===== config.mk =====
export PLATFORM = ihp-sg13g2
export DESIGN_NAME = signal_feeder_fifo
export DESIGN_NICKNAME = d
export VERILOG_FILES = /design/src/rtl/signal_feeder_fifo.sv
export SDC_FILE = /design/constraint.sdc
export NUM_CORES = 1
export LEC_CHECK = 0
export BUFFER_PORTS_ARGS = -buffer_cell sg13g2_buf_2
export CAP_MARGIN = 10
export CORE_UTILIZATION = 37
export CTS_CLUSTER_SIZE = 8
export DETAILED_ROUTE_END_ITERATION = 12
export PLACE_DENSITY = 0.56
export SLEW_MARGIN = 10
export SYNTH_ARGS = -nofsm -noshare
export SYNTH_HDL_FRONTEND = slang
export SYNTH_SLANG_ARGS = --single-unit

===== constraint.sdc =====
create_clock -name clk -period 1.05 [get_ports clk]
set_input_delay 0.21 -clock clk [delete_from_list [all_inputs] [get_ports clk]]
set_output_delay 0.21 -clock clk [all_outputs]
set_load 0.03 [all_outputs]

===== src/rtl/signal_feeder_fifo.sv =====
`default_nettype none
// ============================================================================
//  Module   : signal_feeder_fifo
//  Purpose  : First-word-fall-through buffer feeding the signal manager.
//             Producer words are queued in a circular register array and
//             presented on data/valid. One word is popped per manager ack.
//             Writes into a full buffer are dropped, and the drops are
//             recorded in a sticky overflow flag and a saturating counter.
//  Revision : 1.0 - initial release
// ============================================================================
module signal_feeder_fifo #(
    parameter int WIDTH = 32,   // must match the manager's data width
    parameter int DEPTH = 8     // power of two, at least 2
) (
    input  logic                     clk,
    input  logic                     rst,
    input  logic                     wr_en,
    input  logic [WIDTH-1:0]         wr_data,
    output logic                     full,
    output logic                     valid,
    output logic [WIDTH-1:0]         data,
    input  logic                     ack,
    output logic [$clog2(DEPTH):0]   count,
    output logic                     overflow,
    output logic [7:0]               drop_count
);

    localparam int AW = $clog2(DEPTH);
    localparam int CW = AW + 1;

    localparam logic [CW-1:0] C_DEPTH     = CW'(DEPTH);
    localparam logic [CW-1:0] C_COUNT_ONE = CW'(1);
    localparam logic [AW-1:0] C_PTR_ONE   = AW'(1);
    localparam logic [7:0]    C_DROP_MAX  = 8'hFF;

    // Storage and bookkeeping registers
    logic [WIDTH-1:0] mem_q [DEPTH];
    logic [AW-1:0]    wr_ptr_q,     wr_ptr_d;
    logic [AW-1:0]    rd_ptr_q,     rd_ptr_d;
    logic [CW-1:0]    count_q,      count_d;
    logic             overflow_q,   overflow_d;
    logic [7:0]       drop_count_q, drop_count_d;

    // Event decodes, all based on the pre-edge (registered) occupancy
    logic w_full;
    logic w_valid;
    logic w_push;
    logic w_pop;
    logic w_drop;

    // Status flags come from the registered count only, so wr_en/wr_data
    // never reach valid/data combinationally.
    assign w_full  = (count_q == C_DEPTH);
    assign w_valid = (count_q != '0);

    // Full is sampled before the edge: a pop in the same cycle does not
    // make room for the write.
    assign w_push = wr_en && !w_full;
    assign w_drop = wr_en &&  w_full;
    assign w_pop  = ack   &&  w_valid;

    // Next-state computation for pointers, occupancy and drop statistics
    always_comb begin
        wr_ptr_d     = wr_ptr_q;
        rd_ptr_d     = rd_ptr_q;
        count_d      = count_q;
        overflow_d   = overflow_q;
        drop_count_d = drop_count_q;

        if (w_push) begin
            wr_ptr_d = wr_ptr_q + C_PTR_ONE;
        end

        if (w_pop) begin
            rd_ptr_d = rd_ptr_q + C_PTR_ONE;
        end

        // Simultaneous push and pop leave occupancy unchanged
        unique case ({w_push, w_pop})
            2'b10:   count_d = count_q + C_COUNT_ONE;
            2'b01:   count_d = count_q - C_COUNT_ONE;
            default: count_d = count_q;
        endcase

        if (w_drop) begin
            overflow_d = 1'b1;
            if (drop_count_q != C_DROP_MAX) begin
                drop_count_d = drop_count_q + 8'd1;
            end
        end
    end

    // Control state update with synchronous reset taking priority
    always_ff @(posedge clk) begin
        if (rst) begin
            wr_ptr_q     <= '0;
            rd_ptr_q     <= '0;
            count_q      <= '0;
            overflow_q   <= 1'b0;
            drop_count_q <= '0;
        end else begin
            wr_ptr_q     <= wr_ptr_d;
            rd_ptr_q     <= rd_ptr_d;
            count_q      <= count_d;
            overflow_q   <= overflow_d;
            drop_count_q <= drop_count_d;
        end
    end

    // Word storage; contents are not cleared by reset, only guarded from it
    always_ff @(posedge clk) begin
        if (!rst && w_push) begin
            mem_q[wr_ptr_q] <= wr_data;
        end
    end

    // Head word is a plain register read, stable through the ack cycle,
    // and forced to zero whenever nothing valid is held.
    assign data       = w_valid ? mem_q[rd_ptr_q] : '0;
    assign valid      = w_valid;
    assign full       = w_full;
    assign count      = count_q;
    assign overflow   = overflow_q;
    assign drop_count = drop_count_q;

endmodule
`default_nettype wire


==> metrics, run 1 <==
CP peak stage delay=0.18 ns; post-DP HPWL=about 30000 um; FP Rows=67; Tapcells=0; Post-route DRC=0; register area share after synthesis=a little under three fifths; Via density=around 5.6; Reg power frac=57.4%; final instance area=between 30000 and 40000 um2; main area contributors after synthesis=dfrbpq_1, mux2_1, mux4_1; Tmin final=around 1.5 ns; status=complete, but fails checks; share of cells above drive strength 1=22.6%; ANT cells=0; count leader, synth=dfrbpq_1; Net Sw Frac=16.7%; CTS Buf Count=44; Sw Pwr=a little under 5 mW; vias=approximately 7500; Metal3 Routed Length=between 15000 and 20000 um; CP Launch Type=flop; simple-gate area share of the yosys netlist=2.91%; total core area=about 65000 um2; slowest CP cell=dfrbpq_2; first-pass GRT wire length=62600 um; H-tree depth=3; fin nets=around 1400; clk slew on worst S/H paths=0.03 ns; XOR/XNOR Fraction of Synth Area=less than 1%; area post-placement=around 28000 um2; WL final=a little over 40000 um; static leakage=approximately 2400 nW; initial antenna violation count=0; internal power=24.5 mW; share of the synthesized area in the top cell type=between 50% and 60%; largest family of logic cells by synthesized area=multiplexers; period utilization=145%; Final Non-Filler Cells=about 1300; Max VDD drop=just over 10000 uV; synth-to-layout area growth=27.8%; initial core utilization=37.4%; final setup fails=between 300 and 400; synthesized instance count=870; top_reg_cell synth=dfrbpq_1; FF+latch count, synth=about 280; critical path class=reg2out; GRT overflow=0; Data arrival, critical path=about 1.3 ns; Clock Skews=0.00562 ns; full die area=~84000 um2; Initial DRC Count=265; Buf/Inv on CP=6; Slew @ Worst Pin=roughly 0.19 ns; dpl cells=roughly 1300; Die X=between 200 and 300 um; IO Count=83; Synth cell types=38; DR WL/cell=between 30 and 40 um; Fin. Hold Viols=0; post-synth top area cell=dfrbpq_1; Fmax achieved=655 MHz; crit end category=output port; failing checks=negative setup slack; Slew HR=about 93%; mux cell area share after synthesis=around 29%; Final Core Density=roughly 48%; vias in the first global route=between 8000 and 9000; Avg Cell Area, Syn=between 20 and 30 um2; combinational fraction of design power=10.8%; Final Slew Violations=0; Clock Sinks=roughly 280; DRT antenna net count=0; RSZ-0062 raised after global routing=true; CTS Root Cell=buf_8; Detail Route Metal4 WL=64 um; Ys Warns=1; largest net degree at the start of global routing=9; hold buffer count at cts=0; pwr dens=~950 nW/um2; Skew-Pair Late Insertion Delay=~0.30 ns; share of total power in the clock network=a little under a third; IO buf count=around 80; gr usage total=under 10%; synthesized area=24200 um2; CP Max Fanout=7; drt first pass iters=4; overall power=slightly below 30 mW; Req. time, crit path=0.84 ns; top cells by count, synth=dfrbpq_1, mux2_1, mux4_1, buf_1, inv_1; Metal2 wire length=22100 um; Longest Clk Path Bufs=3; Compound-Gate Fraction of Synth Area=under 10%; setup ws final=-0.477 ns; chip height=between 200 and 300 um; cell family with most CP delay=buffers and inverters; Final GP Congestion=0.480; pre-CTS setup slack=-0.260 ns; Max-Cap Viols=0; max-fanout violation count=0; worst path cell trace=nor4_2, buf_2, inv_4, and2_2, buf_8, buf_1, a22oi_1, inv_2, buf_4; CTS tree=built; Hold Crit Class=in2reg
-- repair_timing --
item / in CTS / in global routing
resized for setup: 74 / 12
setup endpoints to repair: 304 / 309
pin swaps: 23 / 20
setup buffers: 11 / 12
-- layer usage --
metal | track usage, % | share of wire, %
Metal2 | 15.5 | 54
Metal4 | 0 | 0.16
Metal5 | 0 | 0
Metal3 | 10.6 | 46
-- sequential cells by signal, summed over array words and instances (netlist names), named ones only --
signal and flops:
rd_ptr_q 3, wr_ptr_q 3, count 4, overflow 1
drop_count 8, mem_q 256
-- worst register-to-register path, delay by kind of cell, from the launching register on --
family / cells / stage delay [ns]
AO/OA/AOI/OAI: 1 / 0.08
multiplexers: 1 / 0.16
flip-flops: 1 / 0.19
buffers and inverters: 5 / 0.48
AND/OR/NAND/NOR: 2 / 0.18
-- cells in the final DEF, fill, tap and decap left out, types with 3 or more instances in the layout --
cell type and instances:
a21oi_2 3, o21ai_1 7, nor3_1 4, nand2_2 4, nand2_1 4, a22oi_1 32
tiehi 278, inv_2 33, and2_1 5, buf_8 72, and4_1 3, nand3_1 9
nor2_1 14, xnor2_1 3, dfrbpq_1 274, a21oi_1 11, nor2b_1 3, dfrbpq_2 4
buf_2 68, mux2_1 256, inv_1 8, buf_1 40, nand2b_1 6, nand3b_1 4
mux4_1 64, buf_16 73, buf_4 34, xor2_1 3
-- layout make-up --
class | instances | area, um2
Tie cell | 278 | 2020
Sequential cell | 278 | 13600
Clock inverter | 1 | 7.26
Timing Repair Buffer | 238 | 4380
Fill cell | 3490 | 33700
Clock buffer | 49 | 2030
Multi-Input combinational cell | 456 | 8530
Inverter | 41 | 287
-- final timing paths --
kind	start	depth (start not counted)	slack (ns)	to
min	wr_data[5]	2	0.16	mem_q[1][5]
max reg2reg	count[0]	9	-0.16	mem_q[0][9]
max	count[3]	9	-0.48	data[24]
min reg2reg	overflow	2	0.29	overflow
-- power groups by stage --
stage	Sequential [mW]	Combinational, mW	Clock (mW)
after detailed placement	17.0	3.00	0
after global placement	17.0	3.00	0
final	16.9	3.17	9.34
after floorplan	16.8	2.24	0
after global routing	17.0	3.45	9.89
after CTS	16.9	3.18	9.48
-- kinds of logic after synthesis --
logic type      count (synthesis)
compound gates                 57
xor+xnor                        6
buf+inv                       135
flops                         278
mux                           322
other cells                     1
simple gates                   71
-- through the flow --
step / setup TNS [ns] / hold slack, ns
after floorplan: -18.26 / 0.298
after global placement: -36.66 / 0.281
after detailed placement: -40.53 / 0.286
after CTS: -51.85 / 0.119
after global routing: -73.46 / 0.112
final: -47.56 / 0.157
No activity file was read; power rests on OpenSTA's default activity.
==> run 2: changes to the inputs <==
--- a/config.mk
+++ b/config.mk
@@ -8,6 +8,7 @@
 export BUFFER_PORTS_ARGS = -buffer_cell sg13g2_buf_2
 export CAP_MARGIN = 10
 export CORE_UTILIZATION = 37
+export CTS_BUF_LIST = sg13g2_buf_8
 export CTS_CLUSTER_SIZE = 8
 export DETAILED_ROUTE_END_ITERATION = 12
 export PLACE_DENSITY = 0.56
==> metrics, run 2 (synthesis results as in run 1) <==
status=complete, but fails checks; failing checks=negative setup slack; vias=7584; fillers=between 3000 and 4000; Clock Sinks=between 200 and 300; pwr dens=around 860 nW/um2; vias in the first global route=8599; Final Non-Filler Cells=1350; Fmax achieved=about 650 MHz; slowest CP cell=dfrbpq_2; most frequent cells in the layout=tiehi, dfrbpq_1, mux2_1; CTS Buf Count=44; Slew HR=just over 90%; first-pass GRT wire length=about 63000 um; Clock Skews=0.00652 ns; most common cell after layout, fill and taps aside=tiehi; total core area=between 60000 and 70000 um2; RSZ-0062 raised after global routing=true; WL final=approximately 41000 um; multi-input logic area=approximately 8500 um2; combinational fraction of design power=12.2%; DR WL/cell=30.4 um; hold buffer count at cts=0; ANT cells=0; CP Max Fanout=7; Final GP Congestion=~0.48; cell family with most CP delay=buffers and inverters; Skew-Pair Late Insertion Delay=0.29 ns; Net Sw Frac=16.9%; initial core utilization=37.4%; period utilization=147%; Max VDD drop=~9000 uV; Initial DRC Count=between 200 and 300; synth-to-layout area growth=26.2%; final setup fails=just over 300; post-DP HPWL=about 30000 um; GRT overflow=0; share of cells above drive strength 1=23.8%; Tmin final=1.54 ns; share of total power in the clock network=approximately a quarter; Post-route DRC=0; most flop-heavy register=mem_q; CP Launch Type=flop; largest net degree at the start of global routing=9; clk slew on worst S/H paths=0.03 ns; Final Slew Violations=0; initial antenna violation count=0; dpl cells=~1300; IO buf count=just over 80; IO Count=83; CTS tree=built; Data arrival, critical path=1.33 ns; full die area=about 84000 um2; Slew @ Worst Pin=between 0.15 and 0.2 ns; Max-Cap Viols=0; FP Rows=67; Sw Pwr=4.42 mW; Reg area=13600 um2; setup ws final=-0.491 ns; Req. time, crit path=approximately 0.84 ns; Die X=~290 um; Buf/Inv on CP=6; Via density=5.62; Hold Crit Class=in2reg; DRT antenna net count=0; drt first pass iters=4; overall power=roughly 26 mW; critical path class=reg2out; Longest Clk Path Bufs=3; worst path cell trace=nor4_2, buf_2, inv_4, and2_2, buf_8, buf_1, a22oi_1, inv_2, buf_4; H-tree depth=3; Tapcells=0; flip-flop count of the largest register after layout=256; Fin. Hold Viols=0; CP peak stage delay=0.19 ns; max-fanout violation count=0; Reg power frac=approximately 64%; static leakage=between 2000 and 2500 nW; CTS Root Cell=buf_8; crit end category=output port; gr usage total=under 10%; internal power=21.7 mW; chip height=between 200 and 300 um; fin nets=about 1400
==> run 2: cell types whose count changed in the layout (fill, tap and decap cells not counted), moves of 2 or more <==
cell / delta
buf_4: +2
buf_8: +36
buf_1: -2
buf_16: -28
==> run 2: area by class of cell <==
| class | count | area share (%) |
|---|---|---|
| Sequential cell | 278 | 44.7 |
| Clock buffer | 49 | 3.79 |
| Tie cell | 278 | 6.62 |
| Timing Repair Buffer | 247 | 15.9 |
| Multi-Input combinational cell | 456 | 28.0 |
| Clock inverter | 1 | 0.0238 |
| Inverter | 41 | 0.940 |
==> run 2: worst paths after layout <==
check | from | to | slack, ns | depth (start not counted)
max | count[2] | data[24] | -0.49 | 9
min reg2reg | overflow | overflow | 0.29 | 2
min | wr_data[15] | mem_q[7][15] | 0.18 | 2
max reg2reg | count[2] | mem_q[1][8] | -0.24 | 10
==> run 2: worst register-to-register path: stages (launching register included) <==
cell and delay, ns:
dfrbpq_2 0.19, buf_1 0.08, buf_8 0.08, nor3_2 0.12
buf_1 0.10, buf_2 0.08, a21oi_2 0.09, nand2_2 0.08
buf_8 0.10, buf_16 0.09, mux2_1 0.16
==> run 2: timing repair <==
action,CTS,global route
resized for setup,114,12
hold endpoints to repair,0,0
setup buffers,24,9
pin swaps,28,24
setup endpoints to repair,305,313
==> run 2: routing by layer <==
metal	up-vias	part of all wire [%]	GRT usage (%)	wire [um]
Metal2	3429	54	15.4	22100
Metal5	-	0	0	0
Metal1	4127	-	-	-
Metal4	0	0.42	0.106	173
Metal3	28	46	10.6	18700
==> run 2: stage by stage <==
stage	hold slack, ns	util [%]	worst slack, ns	setup TNS (ns)	instance area (um2)
2_1_floorplan	0.298	-	-0.234	-18.26	26200
3_3_place_gp	0.281	43.4	-0.234	-36.66	28000
3_5_place_dp	0.286	43.4	-0.260	-40.53	28000
4_1_cts	0.139	47.1	-0.531	-64.75	30400
5_1_grt	0.122	47.2	-0.635	-101.00	30500
6_report	0.176	47.2	-0.491	-67.09	30500
==> run 2: power by group through the flow <==
stage / sequential, mW / clock [mW] / combinational (mW)
3_3_place_gp: 17.0 / 0 / 3.00
6_report: 16.8 / 6.12 / 3.20
2_1_floorplan: 16.8 / 0 / 2.24
5_1_grt: 16.9 / 6.67 / 3.49
4_1_cts: 16.9 / 6.26 / 3.22
3_5_place_dp: 17.0 / 0 / 3.00
==> run 3: changes to the inputs <==
--- a/config.mk
+++ b/config.mk
@@ -7,11 +7,13 @@
 export LEC_CHECK = 0
 export BUFFER_PORTS_ARGS = -buffer_cell sg13g2_buf_2
 export CAP_MARGIN = 10
+export CORE_MARGIN = 22
 export CORE_UTILIZATION = 37
 export CTS_BUF_LIST = sg13g2_buf_8
 export CTS_CLUSTER_SIZE = 8
 export DETAILED_ROUTE_END_ITERATION = 12
 export PLACE_DENSITY = 0.56
+export SKIP_LAST_GASP = 1
 export SLEW_MARGIN = 10
 export SYNTH_ARGS = -nofsm -noshare
 export SYNTH_HDL_FRONTEND = slang
==> constraint.sdc (replaced) <==
create_clock -name clk -period 1.4 [get_ports clk]
set_input_delay 0.28 -clock clk [delete_from_list [all_inputs] [get_ports clk]]
set_output_delay 0.28 -clock clk [all_outputs]
set_load 0.03 [all_outputs]
==> metrics, run 3 (synthesis results as in run 1) <==
status=complete, but fails checks; failing checks=negative setup slack; CP Launch Type=flop; Initial DRC Count=between 200 and 250; Skew-Pair Late Insertion Delay=around 0.28 ns; Data arrival, critical path=1.32 ns; synth-to-layout area growth=17.3%; Req. time, crit path=roughly 1.1 ns; Max-Cap Viols=0; DR WL/cell=31.2 um; Reg power frac=about two thirds; largest net degree at the start of global routing=9; WL final=roughly 41000 um; most common cell after layout, fill and taps aside=tiehi; H-tree depth=3; chip height=around 300 um; Final Slew Violations=0; period utilization=114%; Via density=between 5 and 6; Clock Sinks=278; Hold Crit Class=in2reg; pwr dens=approximately 700 nW/um2; most frequent cells in the layout=tiehi, dfrbpq_1, mux2_1; combinational fraction of design power=a little under an eighth; full die area=about 90000 um2; initial core utilization=37.4%; Tapcells=0; Die X=~300 um; max-fanout violation count=0; gr usage total=around 5.9%; Final Core Density=a little over two fifths; initial antenna violation count=0; final setup fails=32; Final GP Congestion=0.490; most flop-heavy register=mem_q; CP Max Fanout=6; DRT antenna net count=0; first-pass GRT wire length=slightly above 60000 um; share of cells above drive strength 1=a little under a fifth; setup ws final=-0.196 ns; drt first pass iters=4; Net Sw Frac=between 10% and 20%; CTS tree=built; CTS Root Cell=buf_8; RSZ-0062 raised after global routing=true; Tmin final=between 1.5 and 2 ns; Clock Skews=roughly 0.011 ns; clk slew on worst S/H paths=0.04 ns; ANT cells=0; post-DP HPWL=29800 um; critical path class=reg2out; Sw Pwr=~3.3 mW; crit end category=output port; CTS Buf Count=44; FP Rows=67; Post-route DRC=0; IO buf count=slightly above 80; Slew @ Worst Pin=around 0.23 ns; share of total power in the clock network=a little under a quarter; IO Count=83; total core area=64700 um2; Slew HR=between 90 and 100%; vias in the first global route=8270; fin nets=~1300; Fmax achieved=627 MHz; hold_ws=0.243 ns; Longest Clk Path Bufs=3; static leakage=2470 nW; internal power=16.2 mW; Max VDD drop=around 4200 uV; vias=7285; GRT overflow=0; hold buffer count at cts=0; flip-flop count of the largest register after layout=about 260; Fin. Hold Viols=0
run 3: cell count changes in the layout (fill, tap and decap cells not counted), moves of 2 or more:
cell	previous run	this run
inv_1	8	38
inv_2	33	3
buf_8	108	91
buf_4	36	50
buf_2	69	71
buf_16	45	4
buf_1	38	33
run 3: per-stage QoR:
step | setup slack [ns] | TNS, ns | instances | cell area, um2 | power (mW)
4_1_cts | -0.261 | -7.14 | 1287 | 28100 | 19.6
2_1_floorplan | 0.0167 | 0 | 1147 | 26200 | 14.3
3_3_place_gp | 0.00219 | 0 | 1233 | 26600 | 14.9
6_report | -0.196 | -5.35 | 1303 | 28300 | 19.4
5_1_grt | -0.318 | -9.04 | 1303 | 28300 | 20.1
3_5_place_dp | -0.0251 | -0.0679 | 1233 | 26600 | 14.9
run 3: per-layer routing:
layer	part of all wire, %	global-route usage [%]	wire, um
Metal2	52	13.8	21300
Metal3	47	10.3	19100
Metal4	0.85	0.0576	346
Metal5	0	0	0
run 3: power groups by stage:
stage / registers (mW) / logic [mW] / clock network (mW)
floorplan: 12.6 / 1.66 / 0
global placement: 12.8 / 2.11 / 0
detailed placement: 12.8 / 2.10 / 0
CTS: 12.6 / 2.22 / 4.69
global route: 12.7 / 2.39 / 4.97
finish: 12.6 / 2.20 / 4.60
run 3: layout make-up:
type	count	area [um2]
timing repair buffer	200	2780
sequential	278	13600
multi-input combinational	456	8530
clock buffer	49	1160
tie	278	2020
clock inverter	1	7.26
fill	3679	36300
inverter	41	232
run 3: critical path: stages, from the launching register on:
cell	delay (ns)
dfrbpq_2	0.19
nor4_2	0.21
buf_2	0.14
nor2_2	0.07
buf_8	0.11
a22oi_1	0.15
inv_1	0.07
buf_4	0.10
run 3: final timing paths:
kind,from,endpoint,depth (start not counted),slack [ns]
setup / recovery,count[2],data[31],7,-0.20
hold / removal,wr_data[2],mem_q[4][2],2,0.24
setup reg to reg,count[0],mem_q[4][18],8,0.10
hold reg to reg,overflow,overflow,2,0.29
run 3: repair_timing:
item / CTS / global route
setup endpoints to repair: 33 / 174
setup buffers: 5 / 16
resized for setup: 55 / 8
pin swaps: 8 / 11
